[src/rtl/regfile_wb_queue.sv]
// Write-back queue in front of the regfile write port: FIFO of pending register
// writes with youngest-match bypass on both read ports.
module regfile_wb_queue #(
  parameter int unsigned DEPTH = 4,
  parameter int unsigned AW    = 5,
  parameter int unsigned DW    = 32
) (
  input  logic                     clk,
  input  logic                     nrst,
  input  logic                     in_valid,
  output logic                     in_ready,
  input  logic [AW-1:0]            in_addr,
  input  logic [DW-1:0]            in_data,
  input  logic                     wr_gnt,
  output logic                     wr_en,
  output logic [AW-1:0]            wr_addr,
  output logic [DW-1:0]            wr_data,
  input  logic [AW-1:0]            rd_addrA,
  input  logic [AW-1:0]            rd_addrB,
  output logic                     byp_hitA,
  output logic [DW-1:0]            byp_dataA,
  output logic                     byp_hitB,
  output logic [DW-1:0]            byp_dataB,
  output logic [$clog2(DEPTH):0]   count
);

  localparam int unsigned PW = $clog2(DEPTH);
  localparam int unsigned CW = PW + 1;

  logic [PW-1:0]    head_q, tail_q;
  logic [CW-1:0]    count_q;
  logic [DEPTH-1:0] valid_q;
  logic [AW-1:0]    addr_q [DEPTH];
  logic [DW-1:0]    data_q [DEPTH];

  logic full, empty, accept, push, pop;

  assign full     = (count_q == CW'(DEPTH));
  assign empty    = (count_q == '0);
  assign in_ready = !full;
  assign accept   = in_valid && in_ready;
  // Writes to register 0 complete the handshake but never occupy an entry.
  assign push     = accept && (in_addr != '0);
  assign wr_en    = !empty && wr_gnt;
  assign pop      = wr_en;
  assign count    = count_q;
  assign wr_addr  = empty ? '0 : addr_q[head_q];
  assign wr_data  = empty ? '0 : data_q[head_q];

  always_ff @(posedge clk or negedge nrst) begin
    if (!nrst) begin
      head_q  <= '0;
      tail_q  <= '0;
      count_q <= '0;
      valid_q <= '0;
    end else begin
      if (pop) begin
        head_q          <= head_q + PW'(1);
        valid_q[head_q] <= 1'b0;
      end
      if (push) begin
        tail_q          <= tail_q + PW'(1);
        valid_q[tail_q] <= 1'b1;
      end
      case ({push, pop})
        2'b10:   count_q <= count_q + CW'(1);
        2'b01:   count_q <= count_q - CW'(1);
        default: count_q <= count_q;
      endcase
    end
  end

  // Payload storage is qualified by valid_q/count_q, so it needs no reset.
  always_ff @(posedge clk) begin
    if (push) begin
      addr_q[tail_q] <= in_addr;
      data_q[tail_q] <= in_data;
    end
  end

  // Walk oldest to youngest so the last match wins.
  always_comb begin
    logic [PW-1:0] idx;
    byp_hitA  = 1'b0;
    byp_dataA = '0;
    byp_hitB  = 1'b0;
    byp_dataB = '0;
    idx       = '0;
    for (int unsigned k = 0; k < DEPTH; k++) begin
      idx = head_q + PW'(k);
      if (valid_q[idx] && (rd_addrA != '0) && (addr_q[idx] == rd_addrA)) begin
        byp_hitA  = 1'b1;
        byp_dataA = data_q[idx];
      end
      if (valid_q[idx] && (rd_addrB != '0) && (addr_q[idx] == rd_addrB)) begin
        byp_hitB  = 1'b1;
        byp_dataB = data_q[idx];
      end
    end
  end

endmodule

[config.mk]
export PLATFORM = asap7
export DESIGN_NAME = regfile_wb_queue
export DESIGN_NICKNAME = d
export VERILOG_FILES = /design/src/rtl/regfile_wb_queue.sv
export SDC_FILE = /design/constraint.sdc
export NUM_CORES = 1
export LEC_CHECK = 0
export ABC_AREA = 1
export BUFFER_PORTS_ARGS = -buffer_cell BUFx2_ASAP7_75t_R
export CAP_MARGIN = 40
export CORE_MARGIN = 1.2
export CORE_UTILIZATION = 30
export CORNER = TC
export CTS_CLUSTER_DIAMETER = 25
export DETAILED_ROUTE_END_ITERATION = 10
export PLACE_DENSITY = 0.51
export SETUP_SLACK_MARGIN = 20.0
export SLEW_MARGIN = 20
export SYNTH_ARGS = -nofsm -noshare
export SYNTH_HDL_FRONTEND = slang
export SYNTH_SLANG_ARGS = --single-unit
[constraint.sdc]
# times in ps, capacitances in fF
create_clock -name clk -period 570 [get_ports clk]
set_input_delay 57 -clock clk [delete_from_list [all_inputs] [get_ports clk]]
set_output_delay 57 -clock clk [all_outputs]
set_load 5 [all_outputs]
# Word-level counts from Yosys, hierarchy flattened
# Memory sizes are Yosys's and may differ from the RTL's.
# Cells that the tools add are included.
[word_totals] register_bits=11 mem_count=2 inputBits=51 out_inout_bits=108 ramBits=148
[memory_table] memory="data_q" depth=4 word_bits=32 read_ports=4 rd_clocked_by_memory_dff=0 write_ports=1 line_no="34" text="logic [DW-1:0] data_q [DEPTH];"
[memory_table] memory="addr_q" depth=4 word_bits=5 read_ports=4 rd_clocked_by_memory_dff=0 write_ports=1 line_no="33" text="logic [AW-1:0] addr_q [DEPTH];"
[op_classes] addsub=6 n_eq_ne=11 mux=35 n_reduce_logical=28 order_cmp=7 bitwise=3
[ops] cell="$mux W32" n=9
[ops] cell="$eq A5 B5 Y1" n=8
[ops] cell="$logic_and A1 B1 Y1" n=21
[ops] cell="$mux W1" n=16
[ops] cell="$lt A2 B3 Y1 const B" n=5
[ops] cell="$reduce_bool A5 Y1" n=3
[ops] cell="$bmux W1 S2" n=4
[ops] cell="$mux W4" n=2
[ops] cell="$pmux W3 S2" n=1
[ops] cell="$mux W5" n=1
[ops] cell="$add A2 B1 Y2 const B" n=2
[ops] cell="$add A2 B2 Y2 const B" n=2
[ops] cell="$and A4 B4 Y4" n=1
[ops] cell="$demux W1 S2" n=2
[ops] cell="$ge A2 B1 Y1 const B" n=2
[ops] cell="$not A4 Y4" n=1
[ops] cell="$or A4 B4 Y4" n=1
[ops] cell="$add A3 B1 Y3 const B" n=1
[ops] cell="$eq A3 B3 Y1 const B" n=1
[ops] cell="$logic_not A3 Y1" n=1
[ops] cell="$sub A3 B1 Y3 const B" n=1
[ops] cell="$eq A2 B1 Y1 const B" n=1
[ops] cell="$eq A2 B2 Y1 const B" n=1
[ops] cell="$logic_not A1 Y1" n=2
[ops] cell="$reduce_bool A2 Y1" n=1

# Longest topological paths before layout
# Gate-level depths: netlist (run 1).
[depth] word_depth=9 mapped_depth=14 ltp_nobuf=12

# Least setup slack after synthesis (run 1)
# No wires, ideal clock.
[synth_timing] path_kind="register to output" startpoint="register head_q[0]" endpoint="output byp_hitB" stages_incl_launch_ff=12 t_required_ps=513.0 setup_slack_ps=136.3 t_arrival_ps=376.7 cell_sequence="DFFASRHQNx1 -> INVx3 -> BUFx4f -> NAND2x2 -> NAND2x1 -> NOR2x1 -> OAI21x1 -> NAND2x1 -> NAND2x1 -> NOR3x1 -> BUFx3 -> OR4x1"
[synth_between] elab_chain_len=8 word_cells_on_any_way=28
[synth_rtl] item="start, declared" line_no="30" text="logic [PW-1:0] head_q, tail_q;"
[synth_rtl] item="start signal, assigned" line_no="58" text="head_q <= head_q + PW'(1);"
[synth_rtl] item="parallel branches: the longest is 7 deep, another holds $mem_v2 Z4 W5"
[synth_rtl] item="$mux W1 (*)" line_no="95" text="if (valid_q[idx] && (rd_addrB != '0) && (addr_q[idx] == rd_addrB)) begin"
[synth_rtl] item="end, declared" line_no="22" text="output logic byp_hitB,"
# Every way passes the cells marked *. The select of a mux whose other input is x is not followed.

# Worst setup path in the final report (run 1)
[layout_timing] startpoint="register head_q[0]" endpoint="output byp_dataA[19]"
[layout_between] elab_chain_len=8 word_cells_on_any_way=29
[layout_rtl] item="parallel branches: the longest is 7 deep, another holds $mem_v2 Z4 W5"
[layout_rtl] item="$mux W32 (*)" line_no="91" text="if (valid_q[idx] && (rd_addrA != '0) && (addr_q[idx] == rd_addrA)) begin"
[layout_rtl] item="end, declared" line_no="21" text="output logic [DW-1:0] byp_dataA,"
# Marked as above.

==> results_dict.tcl, run 1 <==
set metrics [dict create \
    die_w_um 29.9 \
    rsz0062_at_grt "true" \
    clk_pin_slew_ps 17 \
    via_count 18800 \
    totalWireLength_um 7060 \
    dr.pass1.iters 4 \
    synth.distinct_cells 35 \
    cp_cell_sequence "BUFx6f > BUFx12f > BUFx3 > BUFx12f > AND2x2 > AO21x1 > NOR2x1 > AO21x1 > NAND3x1 > NAND2x1 > AOI21x1 > OAI21x1 > BUFx3" \
    reg2reg_slack_ps 165 \
    m2_usage 0.230 \
    cp-start-kind "flip-flop" \
    m4_length_um 605 \
    routedWlPerCell_um 2.80 \
    crit_required_ps 513 \
    crit_type "reg -> out" \
    clk_latency_ps 82 \
    pre_cts_slack_ps 41.8 \
    final_common_cell "AO21x1" \
    io_buffers 158 \
    layout.nets 2309 \
    cts_sinks 159 \
    min_path_cells 2 \
    cp.arrival_ps 518 \
    grt_usage 0.0847 \
    start_util 0.303 \
    drv_cap 0 \
    grt_max_degree 133 \
    grt_use_m4 0.0214 \
    cts_tree "done" \
    finalHoldViolCount 0 \
    slew_headroom 0.345 \
    first_global_vias 15400 \
    drt-initial-drc-count 310 \
    gr-usage-m3 0.147 \
    r2r_end "data_q[2][11]" \
    tightest_slew_ps 209 \
    clockBufferDepth 2 \
    h-tree-depth 4 \
    nFillCells 3734 \
    num_rows 101 \
    violations "negative setup slack" \
    timing.final.crit_share 1.01 \
    drc 0 \
    worstHoldStart "in_addr[3]" \
    syn_area_per_cell_um2 0.111 \
    place_hpwl_um 4880 \
    busiest_layer "M2" \
    status "finished, violations left" \
    setup_violations 3 \
    ant_nets 0 \
    layout-drive-gt1-share 0.317 \
    finalNonFillerCells 2524 \
    layout_setup_ws_ps -5.16 \
    worstPathMaxFanout 112 \
    cp_slowest_cell "DFFASRHQNx1" \
    ys_ff_latch 159 \
    yosys_warnings 1 \
    finClkSkew_ps 8.19 \
    rr_startpoint "count[1]" \
    min_to "addr_q[3][3]" \
    dieArea_um2 892 \
    gp_congestion 0.580 \
    diodes 0 \
    endpoint_kind "output port" \
    wl_m3_um 3090 \
    max_freq_ghz 1.74 \
    wl_m2_um 3170 \
    rr_worst_depth 7 \
    netlist_instances 2045 \
    final_cell_mix "AO21x1 (434), NOR2x1 (373), NAND2x1 (151)" \
    grt_remaining_overflow 0 \
    cp_slowest_stage_delay_ps 64 \
    layout_min_cycle_time_ps 575 \
    die_y_um 29.9 \
    area_delta_synth_final_pct 23.4 \
    core_um2 747 \
    cts_root_buf "BUFx8" \
    ys_seq_area_frac 0.209 \
    hp-class "in -> reg" \
    grt_pass1_wl_um 9440 \
    finalMaxSlewViolations 0 \
    syn_area_um2 226 \
    via_per_inst 7.47 \
    post-place-cells 2351 \
    pin_count 159 \
    cts_buffers 17 \
]
-- cells in the mapped netlist (all sizes together) --
master | count | area share
OAI21 | 118 | 0.061
DFFASRHQN | 11 | 0.018
AO21 | 448 | 0.17
OA21 | 11 | 0.0050
AOI211 | 1 | 0.00077
AOI22 | 1 | 0.00064
NOR2 | 418 | 0.16
DFFHQN | 148 | 0.19
AND2 | 142 | 0.055
AOI21 | 132 | 0.068
INV | 89 | 0.018
AO22 | 1 | 0.00058
OA211 | 1 | 0.00052
TIEHI | 1 | 0.00019
OR3 | 8 | 0.0031
XNOR2 | 1 | 0.00071
OR4 | 2 | 0.00090
OR2 | 4 | 0.0015
NOR3 | 5 | 0.0047
AND3 | 18 | 0.0070
BUF | 166 | 0.064
NAND3 | 94 | 0.067
NAND2 | 205 | 0.083
XOR2 | 20 | 0.014
-- layer usage --
layer | part of all wire | vias up
M2 | 0.45 | 10500
M4 | 0.086 | 144
M3 | 0.44 | 1106
M6 | 0 | 0
M7 | 0 | -
M5 | 0.027 | 0
M1 | - | 7115
-- through the flow --
step           setup TNS [ps]  hold WS, ps   util  area, µm²
6_report                -11.6         2.66  0.374        279
5_1_grt                  -224        0.333  0.374        279
4_1_cts                     0       0.0830  0.343        256
3_5_place_dp                0         61.7  0.318        237
3_3_place_gp                0         61.8  0.318        237
2_1_floorplan               0         35.8      -        227
-- registers in the layout (all words and copies together), names as in the netlist --
register / count
data_q: 128
count: 3
tail_q: 2
valid_q: 4
addr_q: 20
head_q: 2
-- worst max path at each step --
stage          startpoint            end  depth (start not counted)
5_1_grt         head_q[0]  byp_dataB[26]                         17
3_5_place_dp    head_q[0]  byp_dataB[21]                         10
4_1_cts         head_q[0]   byp_dataB[1]                         15
2_1_floorplan   head_q[0]       byp_hitB                         11
6_report        head_q[0]  byp_dataA[19]                         13
3_3_place_gp    head_q[0]  byp_dataA[12]                         13
-- cell type report --
cell class,count,area (µm²),share of cell area
Sequential cell,159,47.3,0.169
Clock inverter,9,1.57,0.00564
Multi-Input combinational cell,1631,171,0.613
Inverter,89,4.33,0.0155
Tap cell,253,7.38,0.0264
Timing Repair Buffer,349,39.9,0.143
Tie cell,11,0.481,0.00172
Clock buffer,23,7.10,0.0254
-- critical path: cells and delay by family (launching register included) --
kind,cells,cell delay (ps)
AO/OA/AOI/OAI,4,94
AND/OR/NAND/NOR,4,99
flip-flops,1,64
buffers and inverters,5,114
-- cells by family (layout without fill, tap and decap cells) --
family                 after synthesis  after routing  synth area share
XOR/XNOR                            21             22            0.0149
AND/OR/NAND/NOR                    896            896             0.385
flip-flops                         159            159             0.209
other                                1             11          0.000193
buffers and inverters              255            470            0.0815
AO/OA/AOI/OAI                      713            713             0.309
-- timing repair --
item | in CTS | in global routing
resized for setup | 106 | 246
pin swaps | 41 | 71
hold endpoints to repair | 47 | 0
hold buffers | 14 | 0
setup buffers | 19 | 74
gates cloned | 7 | 26
endpoints found under the setup margin | 91 | 67
Power of run 1 is not shown: default switching activity piles up to over one toggle a cycle in this logic, so the estimate is an artifact.
==> run 2: changes to the inputs <==
- CAP_MARGIN: 40 -> 15
- MAX_ROUTING_LAYER: unset -> M5
- REMOVE_ABC_BUFFERS: unset -> 1
==> results_dict.tcl, run 2 (synthesis gave the netlist of run 1 again) <==
set metrics [dict create \
    placed_area_um2 237 \
    routedWlPerCell_um 2.78 \
    layout-drive-gt1-share 0.291 \
    io_buffers 158 \
    p_int_mw 2.39 \
    pwr-share-comb 0.756 \
    h-tree-depth 4 \
    layout_min_cycle_time_ps 577 \
    core_um2 747 \
    timing.final.crit_share 1.01 \
    hp-class "in -> async" \
    totalWireLength_um 6930 \
    num_rows 101 \
    endpoint_kind "output port" \
    layout_setup_ws_ps -7.44 \
    grt_pass1_wl_um 9810 \
    crit_required_ps 513 \
    max_freq_ghz 1.73 \
    layout.nets 2282 \
    clkPwrFrac 0.079 \
    drt-initial-drc-count 283 \
    largest_registers "data_q: 128 flops, addr_q: 20 flops, valid_q: 4 flops" \
    worstPathMaxFanout 68 \
    dr.pass1.iters 4 \
    clk_pin_slew_ps 13 \
    cts_buffers 17 \
    slew_headroom 0.282 \
    clockBufferDepth 2 \
    via_count 18500 \
    finalMaxSlewViolations 0 \
    postLayoutCellArea_um2 270 \
    total_leakage_power_nw 256 \
    pin_count 159 \
    ant_nets 0 \
    cp.arrival_ps 520 \
    start_util 0.303 \
    power_density_nw_per_um2 18400 \
    p_switching_mw 2.57 \
    final_common_cell "AO21x1" \
    die_y_um 29.9 \
    gp_congestion 0.587 \
    finalHoldViolCount 0 \
    seq_power_share 0.165 \
    first_global_vias 16300 \
    largest_reg_flops 128 \
    cts_sinks 159 \
    post-route-util 0.361 \
    final_cell_mix "AO21x1 (445), NOR2x1 (392), NAND2x1 (157)" \
    diodes 0 \
    setup_violations 4 \
    grt_remaining_overflow 0 \
    area_delta_synth_final_pct 19.2 \
    max_flop_register "data_q" \
    finClkSkew_ps 6.42 \
    tightest_slew_ps 230 \
    status "finished, violations left" \
    rsz0062_at_grt "true" \
    swShare 0.518 \
    crit_type "reg -> out" \
    cts_root_buf "BUFx8" \
    cp-start-kind "flip-flop" \
    via_per_inst 7.43 \
    violations "negative setup slack" \
    dieArea_um2 892 \
    grt_usage 0.117 \
    clk_latency_ps 82 \
    drc 0 \
    p_total_mw 4.96 \
    cts_tree "done" \
    die_w_um 29.9 \
    pre_cts_slack_ps 27.8 \
    peakVddDrop_mv 6.73 \
    place_hpwl_um 4390 \
    grt_max_degree 120 \
    drv_cap 0 \
]
run 2: cell types whose count changed in the layout (fill, tap and decap cells not counted), moves of 7 or more:
| cell | delta |
|---|---|
| NOR2x1 | +19 |
| AO21x1 | +11 |
| BUFx3 | -38 |
| BUFx2 | +31 |
| BUFx6f | -8 |
| AO21x2 | -11 |
| BUFx16f | -7 |
| NOR2x2 | -19 |
run 2: power by group through the flow:
stage          sequential, mW  combinational (mW)  clock, mW
3_3_place_gp            0.825                3.30          0
3_5_place_dp            0.826                3.32          0
2_1_floorplan           0.896                2.70          0
4_1_cts                 0.815                3.55      0.397
6_report                0.819                3.75      0.391
5_1_grt                 0.832                3.91      0.409
run 2: final timing paths:
path                       cells after the start           from  slack, ps            end
hold reg to reg                                2  data_q[1][16]         72  data_q[1][16]
setup reg to reg                               7       count[1]        135  data_q[0][26]
min in group clk                               2     in_data[5]         10   data_q[0][5]
setup / recovery                              11      head_q[0]         -7  byp_dataA[11]
hold / removal                                 3           nrst          9       count[2]
max in group asynchronous                      3           nrst        535      head_q[1]
run 2: layout make-up:
type                       count  area [µm²]
clock buffer                  27        6.79
clock inverter                 3       0.248
fill                        3713         477
inverter                      89        4.18
multi-input combinational   1630         169
sequential                   159        47.3
tap                          253        7.38
tie                           11       0.481
timing repair buffer         323        34.6
run 2: critical path, stage by stage, from the launching register on:
cell and delay, ps:
DFFASRHQNx1 64, BUFx12 36, INVx13 18, BUFx6f 38, AO21x1 44, NOR2x1 13, AO21x1 49, NAND3x2 26
NAND2x1 13, AOI21x1 14, OAI21x1 15, BUFx3 26
run 2: what timing repair did:
item                                   4_1_cts  5_1_grt
pin swaps                                   40       80
setup buffers                               26       23
setup endpoints to repair                   95       71
gates resized for setup                    205      128
hold buffers                                38        0
endpoints found under the hold margin      144        0
gates cloned                                24        5
run 2: layer usage:
metal / wire (µm) / global-route usage
M6: 0 / -
M2: 2910 / 0.216
M5: 136 / 0.0172
M7: 0 / -
M3: 3340 / 0.181
M4: 542 / 0.0224
run 2: through the flow:
stage                     TNS, ps  cells  hold slack, ps
final                       -16.8   2495            8.84
after global routing         -100   2495            4.03
after CTS                       0   2467            1.92
after detailed placement        0   2349            64.9
after global placement          0   2349            64.5
after floorplan           -107346   1889            35.8
No activity file was read; power rests on OpenSTA's default activity.
==> run 3: changes to the inputs <==
- BUFFER_PORTS_ARGS: -buffer_cell BUFx2_ASAP7_75t_R -> unset
- DONT_BUFFER_PORTS: unset -> 1
- PLACE_DENSITY: 0.51 -> 0.49
- SKIP_CTS_REPAIR_TIMING: unset -> 1
==> results_dict.tcl, run 3 (synthesis gave the netlist of run 1 again) <==
set metrics [dict create \
    timing.final.crit_share 1.02 \
    setup_violations 26 \
    ant_nets 0 \
    grt_remaining_overflow 0 \
    pin_count 159 \
    post-place-cells 2181 \
    crit_type "reg -> out" \
    placed_area_um2 224 \
    die_y_um 29.9 \
    finalNonFillerCells 2397 \
    core_um2 747 \
    die_w_um 29.9 \
    finalSetupTns_ps -89.3 \
    hp-class "in -> async" \
    drv_cap 0 \
    cts_buffers 17 \
    finClkSkew_ps 9.77 \
    grt_usage 0.105 \
    largest_registers "data_q: 128 flops, addr_q: 20 flops, valid_q: 4 flops" \
    p_total_mw 4.75 \
    area_delta_synth_final_pct 15.2 \
    cts_sinks 159 \
    dieArea_um2 892 \
    cp.arrival_ps 523 \
    peakVddDrop_mv 5.67 \
    via_count 17700 \
    cts_tree "done" \
    rr_startpoint "count[1]" \
    routedWlPerCell_um 2.81 \
    via_per_inst 7.38 \
    cp_cell_sequence "BUFx16f > NAND3x1 > AOI21x1 > OAI21x1 > NOR2x2 > BUFx10 > NAND3x2 > NAND2x2 > AOI21x1 > OAI21x1" \
    worstPathMaxFanout 68 \
    endpoint "byp_dataB[23]" \
    cp_slowest_cell "DFFASRHQNx1" \
    postLayoutCellArea_um2 261 \
    nFillCells 3675 \
    num_rows 101 \
    violations "negative setup slack" \
    layout_min_cycle_time_ps 580 \
    grt_max_degree 73 \
    slew_headroom 0.256 \
    status "finished, violations left" \
    max_flop_register "data_q" \
    h-tree-depth 4 \
    gp_congestion 0.608 \
    final_common_cell "AO21x1" \
    cp-start-kind "flip-flop" \
    endpoint_kind "output port" \
    tightest_slew_ps 238 \
    finalHoldViolCount 0 \
    layout_setup_ws_ps -9.68 \
    place_hpwl_um 4370 \
    final_cell_mix "AO21x1 (448), NOR2x1 (392), DFFHQNx1 (148)" \
    largest_reg_flops 128 \
    start_util 0.303 \
    first_global_vias 14900 \
    r2r_end "data_q[0][31]" \
    rr_worst_depth 8 \
    clk_latency_ps 85 \
    io_buffers 0 \
    max_freq_ghz 1.73 \
    clockBufferDepth 2 \
    reg2reg_slack_ps 129 \
    crit_start "head_q[1]" \
    layout.nets 2183 \
    dr.pass1.iters 4 \
    drt-initial-drc-count 336 \
    diodes 0 \
    rsz0062_at_grt "true" \
    cp_slowest_stage_delay_ps 88 \
    totalWireLength_um 6730 \
    total_leakage_power_nw 243 \
    drc 0 \
    layout-drive-gt1-share 0.254 \
    cts_root_buf "BUFx8" \
    crit_required_ps 513 \
    clk_pin_slew_ps 14 \
    power_density_nw_per_um2 18200 \
    grt_pass1_wl_um 8830 \
    finalMaxSlewViolations 0 \
]
[run 3: cell count changes in the layout (fill, tap and decap cells not counted), sizes merged]
cell / change
BUF: -103
XOR2: +3
CKINVDC: +1
INV: +1
[run 3: cell type report]
type / instances / area [µm²] / share of cell area
Multi-Input combinational cell: 1633 / 167 / 0.642
Sequential cell: 159 / 47.3 / 0.182
Timing Repair Buffer: 221 / 26.6 / 0.102
Tap cell: 253 / 7.38 / 0.0283
Clock buffer: 26 / 6.79 / 0.0261
Inverter: 89 / 4.11 / 0.0158
Clock inverter: 5 / 0.642 / 0.00246
Tie cell: 11 / 0.481 / 0.00185
[run 3: power breakdown]
part	switching [mW]	internal, mW	leakage (nW)
clock network	0.150	0.251	11.0
logic	2.17	1.37	196
registers	0.169	0.647	36.0
[run 3: how the worst min path moves through the flow]
| stage | endpoint | slack (ps) | cells past startpoint |
|---|---|---|---|
| final | count[2] | 4 | 3 |
| after global routing | data_q[2][22] | 0.4 | 2 |
| after CTS | count[2] | -58 | 0 |
| after detailed placement | count[2] | 36 | 0 |
| after global placement | tail_q[0] | 36 | 0 |
| after floorplan | count[0] | 36 | 0 |
[run 3: per-stage QoR]
step                setup slack [ps]  utilization  hold slack [ps]
finish                         -9.68        0.349             4.10
CTS                            -46.8        0.311            -58.2
global placement                54.6        0.301             36.1
detailed placement              47.3        0.301             36.2
global route                   -22.5        0.349            0.398
floorplan                      -1249            -             35.8
[run 3: critical path: cells and delay by family, from the launching register on]
family | cells | cell delay (ps)
AND/OR/NAND/NOR | 4 | 126
flip-flops | 1 | 88
AO/OA/AOI/OAI | 4 | 79
buffers and inverters | 2 | 71
[run 3: layer usage]
metal / vias up / GRT usage / wire, µm
M3: 861 / 0.154 / 3180
M7: - / - / 0
M1: 6880 / - / -
M4: 112 / 0.0349 / 625
M5: 0 / 0.0184 / 150
M6: 0 / - / 0
M2: 9827 / 0.186 / 2770
